File: src/rtl/multicycle_control.sv
// Multi-cycle MIPS-style control unit.
// A state machine steps each instruction through fetch, decode and its
// execute/memory/writeback states. Datapath controls are decoded from the
// current state. A wait counter sends any memory handshake that stalls too
// long into TRAP. A free-running counter tallies retired instructions.
module multicycle_control #(
  parameter int WAIT_LIMIT = 16
) (
  input  logic        clk,
  input  logic        rst,
  input  logic [5:0]  opcode,
  input  logic        alu_zero,
  input  logic        mem_ready,
  output logic        pc_write,
  output logic        ir_write,
  output logic        iord,
  output logic        mem_read,
  output logic        mem_write,
  output logic        reg_write,
  output logic        reg_dst,
  output logic        mem_to_reg,
  output logic        alu_src_a,
  output logic [1:0]  alu_src_b,
  output logic [1:0]  alu_op,
  output logic [1:0]  pc_source,
  output logic        instr_done,
  output logic [31:0] instr_count,
  output logic        trap,
  output logic [3:0]  state
);

  localparam logic [3:0] S_FETCH    = 4'd0;
  localparam logic [3:0] S_DECODE   = 4'd1;
  localparam logic [3:0] S_MEM_ADDR = 4'd2;
  localparam logic [3:0] S_MEM_RD   = 4'd3;
  localparam logic [3:0] S_MEM_WB   = 4'd4;
  localparam logic [3:0] S_MEM_WR   = 4'd5;
  localparam logic [3:0] S_R_EX     = 4'd6;
  localparam logic [3:0] S_R_WB     = 4'd7;
  localparam logic [3:0] S_BRANCH   = 4'd8;
  localparam logic [3:0] S_JUMP     = 4'd9;
  localparam logic [3:0] S_I_EX     = 4'd10;
  localparam logic [3:0] S_I_WB     = 4'd11;
  localparam logic [3:0] S_TRAP     = 4'd15;

  localparam logic [5:0] OP_RTYPE = 6'b000000;
  localparam logic [5:0] OP_LW    = 6'b100011;
  localparam logic [5:0] OP_SW    = 6'b101011;
  localparam logic [5:0] OP_BEQ   = 6'b000100;
  localparam logic [5:0] OP_BNE   = 6'b000101;
  localparam logic [5:0] OP_J     = 6'b000010;
  localparam logic [5:0] OP_ADDI  = 6'b001000;

  // The counter has to hold the value WAIT_LIMIT itself, hence the +1.
  localparam int WAIT_W = (WAIT_LIMIT < 1) ? 1 : $clog2(WAIT_LIMIT + 1);
  localparam logic [WAIT_W-1:0] WAIT_MAX = WAIT_W'(WAIT_LIMIT);

  logic [3:0]        state_q;
  logic [3:0]        state_d;
  logic [WAIT_W-1:0] wait_cnt;
  logic              mem_wait_state;
  logic              wait_expired;

  assign state          = state_q;
  assign mem_wait_state = (state_q == S_FETCH) || (state_q == S_MEM_RD) ||
                          (state_q == S_MEM_WR);
  // The limit cycle is the one in which the counter already equals WAIT_LIMIT.
  // A ready in that same cycle still completes the handshake normally.
  assign wait_expired   = (wait_cnt == WAIT_MAX) && !mem_ready;

  // Next-state selection; mem_ready only matters in the three handshake states.
  always_comb begin
    state_d = state_q;
    case (state_q)
      S_FETCH: begin
        if (mem_ready)         state_d = S_DECODE;
        else if (wait_expired) state_d = S_TRAP;
      end
      S_DECODE: begin
        case (opcode)
          OP_LW, OP_SW:   state_d = S_MEM_ADDR;
          OP_RTYPE:       state_d = S_R_EX;
          OP_BEQ, OP_BNE: state_d = S_BRANCH;
          OP_J:           state_d = S_JUMP;
          OP_ADDI:        state_d = S_I_EX;
          default:        state_d = S_TRAP;
        endcase
      end
      S_MEM_ADDR: state_d = (opcode == OP_SW) ? S_MEM_WR : S_MEM_RD;
      S_MEM_RD: begin
        if (mem_ready)         state_d = S_MEM_WB;
        else if (wait_expired) state_d = S_TRAP;
      end
      S_MEM_WB: state_d = S_FETCH;
      S_MEM_WR: begin
        if (mem_ready)         state_d = S_FETCH;
        else if (wait_expired) state_d = S_TRAP;
      end
      S_R_EX:   state_d = S_R_WB;
      S_R_WB:   state_d = S_FETCH;
      S_I_EX:   state_d = S_I_WB;
      S_I_WB:   state_d = S_FETCH;
      S_BRANCH: state_d = S_FETCH;
      S_JUMP:   state_d = S_FETCH;
      S_TRAP:   state_d = S_TRAP;
      default:  state_d = S_TRAP;
    endcase
  end

  // State register; reset wins from any state, including TRAP.
  always_ff @(posedge clk) begin
    if (rst) state_q <= S_FETCH;
    else     state_q <= state_d;
  end

  // Wait counter restarts on every state change, so entering a handshake
  // state always begins at zero, and it counts stalled handshake cycles.
  always_ff @(posedge clk) begin
    if (rst)                             wait_cnt <= '0;
    else if (state_d != state_q)         wait_cnt <= '0;
    else if (mem_wait_state && !mem_ready) wait_cnt <= wait_cnt + WAIT_W'(1);
  end

  // Control decode; everything is held low while reset is asserted.
  always_comb begin
    pc_write   = 1'b0;
    ir_write   = 1'b0;
    iord       = 1'b0;
    mem_read   = 1'b0;
    mem_write  = 1'b0;
    reg_write  = 1'b0;
    reg_dst    = 1'b0;
    mem_to_reg = 1'b0;
    alu_src_a  = 1'b0;
    alu_src_b  = 2'b00;
    alu_op     = 2'b00;
    pc_source  = 2'b00;
    instr_done = 1'b0;
    trap       = 1'b0;
    if (!rst) begin
      case (state_q)
        S_FETCH: begin
          mem_read  = 1'b1;
          alu_src_b = 2'b01;
          ir_write  = mem_ready;
          pc_write  = mem_ready;
        end
        S_DECODE: alu_src_b = 2'b11;
        S_MEM_ADDR: begin
          alu_src_a = 1'b1;
          alu_src_b = 2'b10;
        end
        S_MEM_RD: begin
          mem_read = 1'b1;
          iord     = 1'b1;
        end
        S_MEM_WB: begin
          reg_write  = 1'b1;
          mem_to_reg = 1'b1;
          instr_done = 1'b1;
        end
        S_MEM_WR: begin
          mem_write  = 1'b1;
          iord       = 1'b1;
          instr_done = mem_ready;
        end
        S_R_EX: begin
          alu_src_a = 1'b1;
          alu_op    = 2'b10;
        end
        S_R_WB: begin
          reg_write  = 1'b1;
          reg_dst    = 1'b1;
          instr_done = 1'b1;
        end
        S_I_EX: begin
          alu_src_a = 1'b1;
          alu_src_b = 2'b10;
          alu_op    = 2'b11;
        end
        S_I_WB: begin
          reg_write  = 1'b1;
          instr_done = 1'b1;
        end
        S_BRANCH: begin
          alu_src_a  = 1'b1;
          alu_op     = 2'b01;
          pc_source  = 2'b01;
          pc_write   = (opcode == OP_BNE) ? !alu_zero : alu_zero;
          instr_done = 1'b1;
        end
        S_JUMP: begin
          pc_source  = 2'b10;
          pc_write   = 1'b1;
          instr_done = 1'b1;
        end
        S_TRAP:  trap = 1'b1;
        default: trap = 1'b0;
      endcase
    end
  end

  // Retired-instruction counter; written every cycle and wraps naturally.
  always_ff @(posedge clk) begin
    if (rst) instr_count <= '0;
    else     instr_count <= instr_count + {31'b0, instr_done};
  end

endmodule

File: config.mk
export PLATFORM = asap7
export DESIGN_NAME = multicycle_control
export DESIGN_NICKNAME = d
export VERILOG_FILES = /design/src/rtl/multicycle_control.sv
export SDC_FILE = /design/constraint.sdc
export NUM_CORES = 1
export LEC_CHECK = 0
export ABC_AREA = 1
export CORE_MARGIN = 2
export CORE_UTILIZATION = 60
export CORNER = BC
export DETAILED_ROUTE_END_ITERATION = 10
export DONT_BUFFER_PORTS = 1
export GPL_TIMING_DRIVEN = 0
export PLACE_DENSITY = 0.85
export SYNTH_ARGS = -nofsm -noshare
export SYNTH_HDL_FRONTEND = slang
export SYNTH_SLANG_ARGS = --single-unit
export TNS_END_PERCENT = 20
File: constraint.sdc
# times in ps, capacitances in fF
create_clock -name clk -period 350 [get_ports clk]
set_clock_uncertainty 10 [all_clocks]
set_input_delay 35 -clock clk [delete_from_list [all_inputs] [get_ports clk]]
set_output_delay 35 -clock clk [all_outputs]
set_load 0.5 [all_outputs]
==> impl_metrics.ini, run 1 <==
[placement]
dp.final_hpwl_um = 882
placed_area_sq_um = 51.8
routabilityCongestion = 0.616
portBuffers = 0

[worst_hold_path]
hp-class = primary input to flop
worstHoldStart = rst
hold_path_depth = 3
min_to = instr_count[10]

[sta]
maxSlewViolCount = 0
finalCritPeriodShare_pct = 73.6
max-slew-margin-rel_pct = 73.3
rsz0062_at_grt = no
hold_violations = 0
setup_tns_ps = 0
setup_violations = 0
fmax_ghz = 3.88
min_period_ps = 258
worst_slew_pin_slew_ps = 85.3

[routing]
final_antenna_net_count = 0
drtIter0Drc = 61
totalWireLength_um = 1070
drc = 0
wl_per_cell_um = 2.09
vias_per_cell = 7.28
dr.pass1.iters = 4
vias = 3705

[run_status]
status = finished, final reports clean

[worst_setup_path]
critPathLaunchType = flop
critical_path_class = flop to flop
reg2regPathDepth = 10
r2r_end = instr_count[25]
arrival_ps = 277
rrSetupSlack_ps = 92
required_ps = 369
r2r-start = state[2]
path_max_fanout = 8
crit_path_end_kind = flop

[yosys]
ys_seq_area_share_pct = 24.0
yosys_warnings = 1
ys_types = 32
syn-num-nets = 445
synth_seq_cells = 41
synthCells = 435
synthesis.area_sq_um = 49.9
avgSynthCellArea_sq_um = 0.115

[clock_network]
cts_root_buffer = BUFx2
cts.sinks = 41
hold_buffers = 0
clk_pin_slew_ps = 28
clock_latency_ps = 42
postCtsResizedCells = 0
cts_setup_buffers = 0
cts_max_level = 2
cts_tree = done
numCtsBuffers = 5
cts_buffer_depth = 2

[final_layout]
layout_common_cells = NOR2x1 (64), INVx1 (63), NAND2x1 (44)
regArea_sq_um = 12.0
multi_input_area_sq_um = 32.9
drive_gt1_share_pct = 18.1
design_area_sq_um = 52.6
area_growth_pct = 5.53
nets = 452
layout_commonest_cell = NOR2x1
fillers = 417
antenna_cells = 0

[power]
max-vdd-ir-drop_uv = 3750
power.leakage_nw = 32.1
power_density_mw_per_mm2 = 13000

[floorplanning]
fp.dieW_um = 13.1
coreArea_sq_um = 80.4
std_cell_rows = 33
dieArea_sq_um = 172
die_h_um = 13.1
io_pins = 63
initial_core_util_pct = 62.1

[global_routing]
use_m4_pct = 3.22
busiest_layer = M2
grt.m2_usage_pct = 16.0
overflow = 0
grt_pass1_vias = 3379
use_m3_pct = 14.8
grt_max_degree = 13
grt_first_pass_wirelength_um = 1700
grt_usage_pct = 7.38

[flow_run]
cap_violations = 0
report_power, final:
part	switching, mW	internal, mW	total (mW)
clock	0.0612	0.0524	0.114
combinational	0.239	0.129	0.368
sequential	0.00855	0.194	0.203
how the worst max path moves through the flow:
stage                     slack, ps         endpoint  cells past startpoint     start
after floorplan                 113   instr_count[7]                      9  state[2]
after global placement           97  instr_count[18]                     11  state[2]
after detailed placement         94  instr_count[18]                     11  state[2]
after CTS                        96  instr_count[18]                     11  state[2]
after global routing             84  instr_count[18]                     11  state[2]
final                            92  instr_count[25]                     10  state[2]
metrics by stage:
step                setup slack (ps)  util, %  power (mW)  cells  hold slack (ps)
global route                    83.7     65.5       0.704    509             4.53
CTS                             96.2     65.5       0.685    509             6.39
global placement                97.4     64.5       0.572    501             28.8
floorplan                        113        -       0.545    435             27.5
finish                          92.4     65.5       0.684    509             7.07
detailed placement              94.3     64.5       0.577    501             29.0
cell type report:
cell class | count | share of cell area, %
Multi-Input combinational cell | 312 | 62.6
Sequential cell | 41 | 22.7
Clock buffer | 8 | 1.58
Tap cell | 66 | 3.66
Buffer | 12 | 2.85
Inverter | 70 | 6.62
routing by layer:
metal | share of wire, % | wire (um)
M2 | 37 | 393
M3 | 47 | 499
M4 | 12 | 132
M5 | 3.8 | 40
M6 | 0 | 0
M7 | 0 | 0
registers in the layout, summed over array words and instances (netlist names):
register	cells
state	4
instr_count	32
wait_cnt	5
logic make-up (layout without fill, tap and decap cells):
logic type	Yosys count	after routing	share of synthesized area (%)
AO/OA/AOI/OAI	82	82	18.2
flip-flops	41	41	24.0
buffers and inverters	82	90	10.0
XOR/XNOR	12	12	3.92
AND/OR/NAND/NOR	218	218	43.9
synth_stat cells (all sizes together):
library cell   n  share of area [%]
AND2          16                2.9
BUF           12                3.0
AND4           6                1.2
OR2            1               0.18
NOR3           9                2.9
AND3          31                5.4
OR3            5               0.88
INV           70                7.0
NAND3         11                3.8
NOR2          71                 13
AO21          10                1.8
OA21          12                2.5
OAI21         28                6.5
AND5           2               0.47
AOI21         32                7.5
OR4           15                3.1
OR5            1               0.23
NAND2         50                9.5
DFFHQN        41                 24
XOR2          12                3.9
worst max-delay path, stage by stage, from the launching register on:
cell and delay [ps]:
DFFHQNx1 47, BUFx12f 18, INVx4 10, NOR2x1 15
AND3x1 25, AOI21x1 10, AOI21x1 40, AND2x4 25
INVx2 8, OR3x1 22, AOI21x1 9
Power figures use the tool's default switching activity.
==> inputs of run 2 (changes only) <==
==> constraint.sdc (replaced) <==
# times in ps, capacitances in fF
create_clock -name clk -period 240 [get_ports clk]
set_clock_uncertainty 10 [all_clocks]
set_input_delay 24 -clock clk [delete_from_list [all_inputs] [get_ports clk]]
set_output_delay 24 -clock clk [all_outputs]
set_load 0.5 [all_outputs]
==> run 2 against run 1 <==
The flow now finishes with violations (negative setup slack). Total power increased by 56%. First-iteration DRC count is the same. Routed wire length rose by 1.7%. Utilization up 3.2 points. Design area rose by 4.9%. Critical path type unchanged. Largest cell class unchanged. Largest power group unchanged. Highest routed layer unchanged.
==> impl_metrics.ini, run 2 (synthesized netlist as in run 1, its figures left out) <==
[worst_setup_path]
crit_start = state[0]
path_max_fanout = 6
r2r-start = state[0]
reg2regPathDepth = 12
cpLargestDelayFamily = simple AND/OR/NAND/NOR gates
required_ps = 270
worst-path-buf-inv = 2
critPathLaunchType = flop
cp_cell_sequence = BUFx6f > INVx6 > NAND2x2 > NOR2x2 > NAND2x1 > OAI21x1 > OAI21x1 > NOR2x2 > NAND3x2 > NOR2x1 > NAND2x1 > AOI21x1
max_stage_delay_ps = 43
slowest_stage = DFFHQNx1
r2r_end = instr_count[24]
crit_path_end_kind = flop
cp-endpoint = instr_count[24]
critical_path_class = flop to flop
arrival_ps = 270
rrSetupSlack_ps = -0.3
cp.depth = 12

[floorplanning]
coreArea_sq_um = 80.4
die_h_um = 13.1
std_cell_rows = 33
dieArea_sq_um = 172
initial_core_util_pct = 62.1
io_pins = 63
fp.dieW_um = 13.1

[routing]
dr.pass1.iters = 4
drtIter0Drc = 61
vias = 3770
wl_m4_um = 141
totalWireLength_um = 1080
wl_per_cell_um = 2.06
final_antenna_net_count = 0
wl_m2_um = 389
drc = 0
vias_per_cell = 7.17
wl_m3_um = 510

[clock_network]
cts_root_buffer = BUFx2
clock_latency_ps = 42
cts.sinks = 41
cts_max_level = 2
cts_buffer_depth = 2
numCtsBuffers = 5
clk_pin_slew_ps = 31
cts_tree = done

[final_layout]
nets = 469
drive_gt1_share_pct = 23.7
layout_commonest_cell = INVx1
antenna_cells = 0
area_growth_pct = 10.7
layout_common_cells = INVx1 (63), NOR2x1 (60), DFFHQNx1 (41)
largest_reg_flops = 32
finalNonFillerCells = 526
regMostFlops = instr_count
postLayoutCoreUtil_pct = 68.7

[power]
power.leakage_nw = 35.2
power_density_mw_per_mm2 = 19300
power_mw = 1.06
max-vdd-ir-drop_uv = 6120

[global_routing]
grt_pass1_vias = 3388
grt_usage_pct = 7.39
grt_max_degree = 13
overflow = 0
grt_first_pass_wirelength_um = 1700

[sta]
timing.hold.ws_ps = 9.36
hold_violations = 0
setup_tns_ps = -0.255
setup_ws_ps = -0.255
min_period_ps = 240
worst_slew_pin_slew_ps = 64.6
max-slew-margin-rel_pct = 79.8
fmax_ghz = 4.16
setup_violations = 1
finalCritPeriodShare_pct = 100
rsz0062_at_grt = yes
maxSlewViolCount = 0

[run_status]
violations = negative setup slack
status = finished, violations left

[placement]
routabilityCongestion = 0.616
place_inst = 501
portBuffers = 0
dp.final_hpwl_um = 882

[flow_run]
cap_violations = 0

[worst_hold_path]
hp-class = primary input to flop
worstHoldStart = rst
run 2: cell count changes in the layout (fill, tap and decap cells not counted), sizes merged:
cell,previous run,this run
BUF,20,37
run 2: worst register-to-register path, stage delays in order (launching register included):
cell,delay (ps)
DFFHQNx1,43
BUFx6f,18
INVx6,8
NAND2x2,13
NOR2x2,11
NAND2x1,12
OAI21x1,12
OAI21x1,25
NOR2x2,27
NAND3x2,25
NOR2x1,15
NAND2x1,13
AOI21x1,8
run 2: how the worst min path moves through the flow:
| stage | end | slack, ps | cells after the start |
|---|---|---|---|
| floorplan | instr_count[27] | 28 | 1 |
| global placement | instr_count[27] | 29 | 1 |
| detailed placement | instr_count[27] | 29 | 1 |
| CTS | instr_count[6] | 8 | 4 |
| global route | instr_count[10] | 8 | 4 |
| finish | instr_count[6] | 9 | 4 |
run 2: power breakdown:
| part | switching, mW | internal, mW | leakage, nW |
|---|---|---|---|
| combinational | 0.374 | 0.231 | 27.8 |
| sequential | 0.0104 | 0.283 | 6.75 |
| clock | 0.0894 | 0.0763 | 0.620 |
| total | 0.474 | 0.590 | 35.2 |
run 2: per-stage QoR:
step                      setup slack (ps)  area (sq um)
after CTS                            -4.22          52.9
after global placement               -12.6          51.8
after global routing                 -7.62          55.2
after detailed placement             -15.7          51.8
final                               -0.255          55.2
after floorplan                       3.31          49.9
run 2: what timing repair did:
action / in CTS / in global routing
hold endpoints to repair: 2 / 0
resized for setup: 0 / 22
hold buffers: 1 / 0
setup endpoints to repair: 25 / 27
setup buffers: 2 / 14
pin swaps: 2 / 18
run 2: cell type report:
class                   count  area [sq um]
clock buffers               8         0.831
plain buffers              12          1.44
fillers                   403          25.1
flip-flops and latches     41          12.0
inverters                  70          3.59
repair buffers             17          1.65
well taps                  66          1.92
multi-input cells         312          33.8
run 2: layer usage:
layer	GRT usage, %	up-vias	share of wire, %
M6	0	0	0
M5	1.82	0	3.9
M7	0	-	0
M4	3.37	53	13
M1	-	1454	-
M2	16.0	1987	36
M3	14.7	276	47
==> inputs of run 3 (changes only) <==
--- a/config.mk
+++ b/config.mk
@@ -6,13 +6,15 @@
 export NUM_CORES = 1
 export LEC_CHECK = 0
 export ABC_AREA = 1
+export CELL_PAD_IN_SITES_DETAIL_PLACEMENT = 1
+export CELL_PAD_IN_SITES_GLOBAL_PLACEMENT = 2
 export CORE_MARGIN = 2
-export CORE_UTILIZATION = 60
+export CORE_UTILIZATION = 40
 export CORNER = BC
 export DETAILED_ROUTE_END_ITERATION = 10
 export DONT_BUFFER_PORTS = 1
 export GPL_TIMING_DRIVEN = 0
-export PLACE_DENSITY = 0.85
+export PLACE_DENSITY = 0.89
 export SYNTH_ARGS = -nofsm -noshare
 export SYNTH_HDL_FRONTEND = slang
 export SYNTH_SLANG_ARGS = --single-unit
==> run 3 against run 2 <==
The run now ends clean. Sequential share of layout area fell by 0.091 points. Sequential power barely moved. Flip-flop and latch count did not move. Total power rose by 0.65%. Count of clock-buffer cells in the layout fell by 1. Hold slack got worse by 0.99 ps. Critical path depth did not move. Combinational power rose by 2%. Critical endpoint unchanged.
==> impl_metrics.ini, run 3 (synthesized netlist as in run 1, its figures left out) <==
[run_status]
status = finished, final reports clean

[sta]
min_period_ps = 239
hold_violations = 0
setup_violations = 0
rsz0062_at_grt = yes
finalCritPeriodShare_pct = 99.7
maxSlewViolCount = 0
fmax_ghz = 4.18
worst_slew_pin_slew_ps = 65.5
timing.hold.ws_ps = 8.37
max-slew-margin-rel_pct = 79.5

[power]
power_mw = 1.07
max-vdd-ir-drop_uv = 6270
power.leakage_nw = 34.8
power_density_mw_per_mm2 = 19300

[routing]
vias_per_cell = 6.76
final_antenna_net_count = 0
drtIter0Drc = 41
drc = 0
wl_per_cell_um = 2.35
totalWireLength_um = 1270
dr.pass1.iters = 4
vias = 3656

[floorplanning]
die_h_um = 15.2
initial_core_util_pct = 41.7
std_cell_rows = 40
io_pins = 63
fp.dieW_um = 15.2
coreArea_sq_um = 120
dieArea_sq_um = 230

[final_layout]
layout_common_cells = INVx1 (63), NOR2x1 (61), DFFHQNx1 (41)
layout_commonest_cell = INVx1
finalNonFillerCells = 541
nets = 470
regMostFlops = instr_count
antenna_cells = 0
area_growth_pct = 11.2
postLayoutCoreUtil_pct = 46.4
largest_reg_flops = 32
drive_gt1_share_pct = 23.9

[worst_setup_path]
cp.depth = 12
r2r-start = state[2]
worst-path-buf-inv = 2
critPathMostFrequentCell = NAND2x1
critPathLaunchType = flop
rrSetupSlack_ps = 0.6
crit_path_end_kind = flop
path_max_fanout = 8
required_ps = 272
slowest_stage = DFFHQNx1
r2r_end = instr_count[24]
max_stage_delay_ps = 41
cpLargestDelayFamily = simple AND/OR/NAND/NOR gates
cp_cell_sequence = BUFx12 > INVx8 > NAND2x1 > NOR2x1 > NAND2x1 > OAI21x1 > OAI21x1 > NOR2x2 > NAND3x2 > NOR2x1 > NAND2x1 > AOI21x1
reg2regPathDepth = 12
critical_path_class = flop to flop
arrival_ps = 271

[worst_hold_path]
min_to = instr_count[9]
hp-class = primary input to flop
worstHoldStart = rst
hold_path_depth = 4

[global_routing]
overflow = 0
grt_pass1_vias = 3536
grt_max_degree = 13
grt_first_pass_wirelength_um = 1930
grt_usage_pct = 6.59
busiest_layer = M3
use_m4_pct = 2.72
grt.m2_usage_pct = 12.8
use_m3_pct = 14.8

[clock_network]
cts_tree = done
clock_latency_ps = 43
cts_max_level = 2
cts_buffer_depth = 2
cts_root_buffer = BUFx4
numCtsBuffers = 5
clk_pin_slew_ps = 19
cts.sinks = 41

[flow_run]
cap_violations = 0

[placement]
place_inst = 515
portBuffers = 0
routabilityCongestion = 0.549
dp.final_hpwl_um = 1060
[run 3: how the worst max path moves through the flow]
stage | from | to | slack [ps]
finish | state[2] | instr_count[24] | 0.6
global route | state[1] | instr_count[24] | -10
CTS | state[0] | instr_count[24] | -3
detailed placement | state[2] | instr_count[18] | -25
global placement | state[2] | instr_count[11] | -22
floorplan | state[2] | instr_count[7] | 3
[run 3: where the power goes]
group / internal (mW) / switching [mW] / leakage (nW)
clock: 0.0676 / 0.0896 / 0.560
sequential: 0.283 / 0.0107 / 6.75
combinational: 0.239 / 0.380 / 27.5
total: 0.590 / 0.481 / 34.8
[run 3: stage by stage]
stage / area (sq um) / TNS, ps / setup WS (ps)
6_report: 55.4 / 0 / 0.622
5_1_grt: 55.4 / -62.2 / -9.94
4_1_cts: 53.3 / -11.9 / -3.24
3_5_place_dp: 52.2 / -350 / -24.7
3_3_place_gp: 52.2 / -274 / -22.0
2_1_floorplan: 49.9 / 0 / 3.31
[run 3: worst register-to-register path, stage delays in order (launching register included)]
cell	delay, ps
DFFHQNx1	41
BUFx12	22
INVx8	13
NAND2x1	10
NOR2x1	12
NAND2x1	11
OAI21x1	11
OAI21x1	23
NOR2x2	26
NAND3x2	25
NOR2x1	15
NAND2x1	13
AOI21x1	8
[run 3: routing by layer]
layer  wire [um]  share of wire (%)
M2           453                 36
M3           669                 53
M4           108                8.5
M5            43                3.4
M6             0                  0
M7             0                  0
[run 3: layout make-up]
cell class | count | area, sq um
Buffer | 12 | 1.44
Clock buffer | 7 | 0.700
Clock inverter | 1 | 0.0729
Fill cell | 823 | 64.1
Inverter | 70 | 3.57
Multi-Input combinational cell | 312 | 33.7
Sequential cell | 41 | 12.0
Tap cell | 80 | 2.33
Timing Repair Buffer | 18 | 1.68
[run 3: timing repair]
action / in CTS / in global routing
setup endpoints to repair: 26 / 28
hold buffers: 1 / 0
hold endpoints to repair: 2 / 0
gates resized for setup: 1 / 20
setup buffers: 2 / 15
pin swaps: 3 / 20
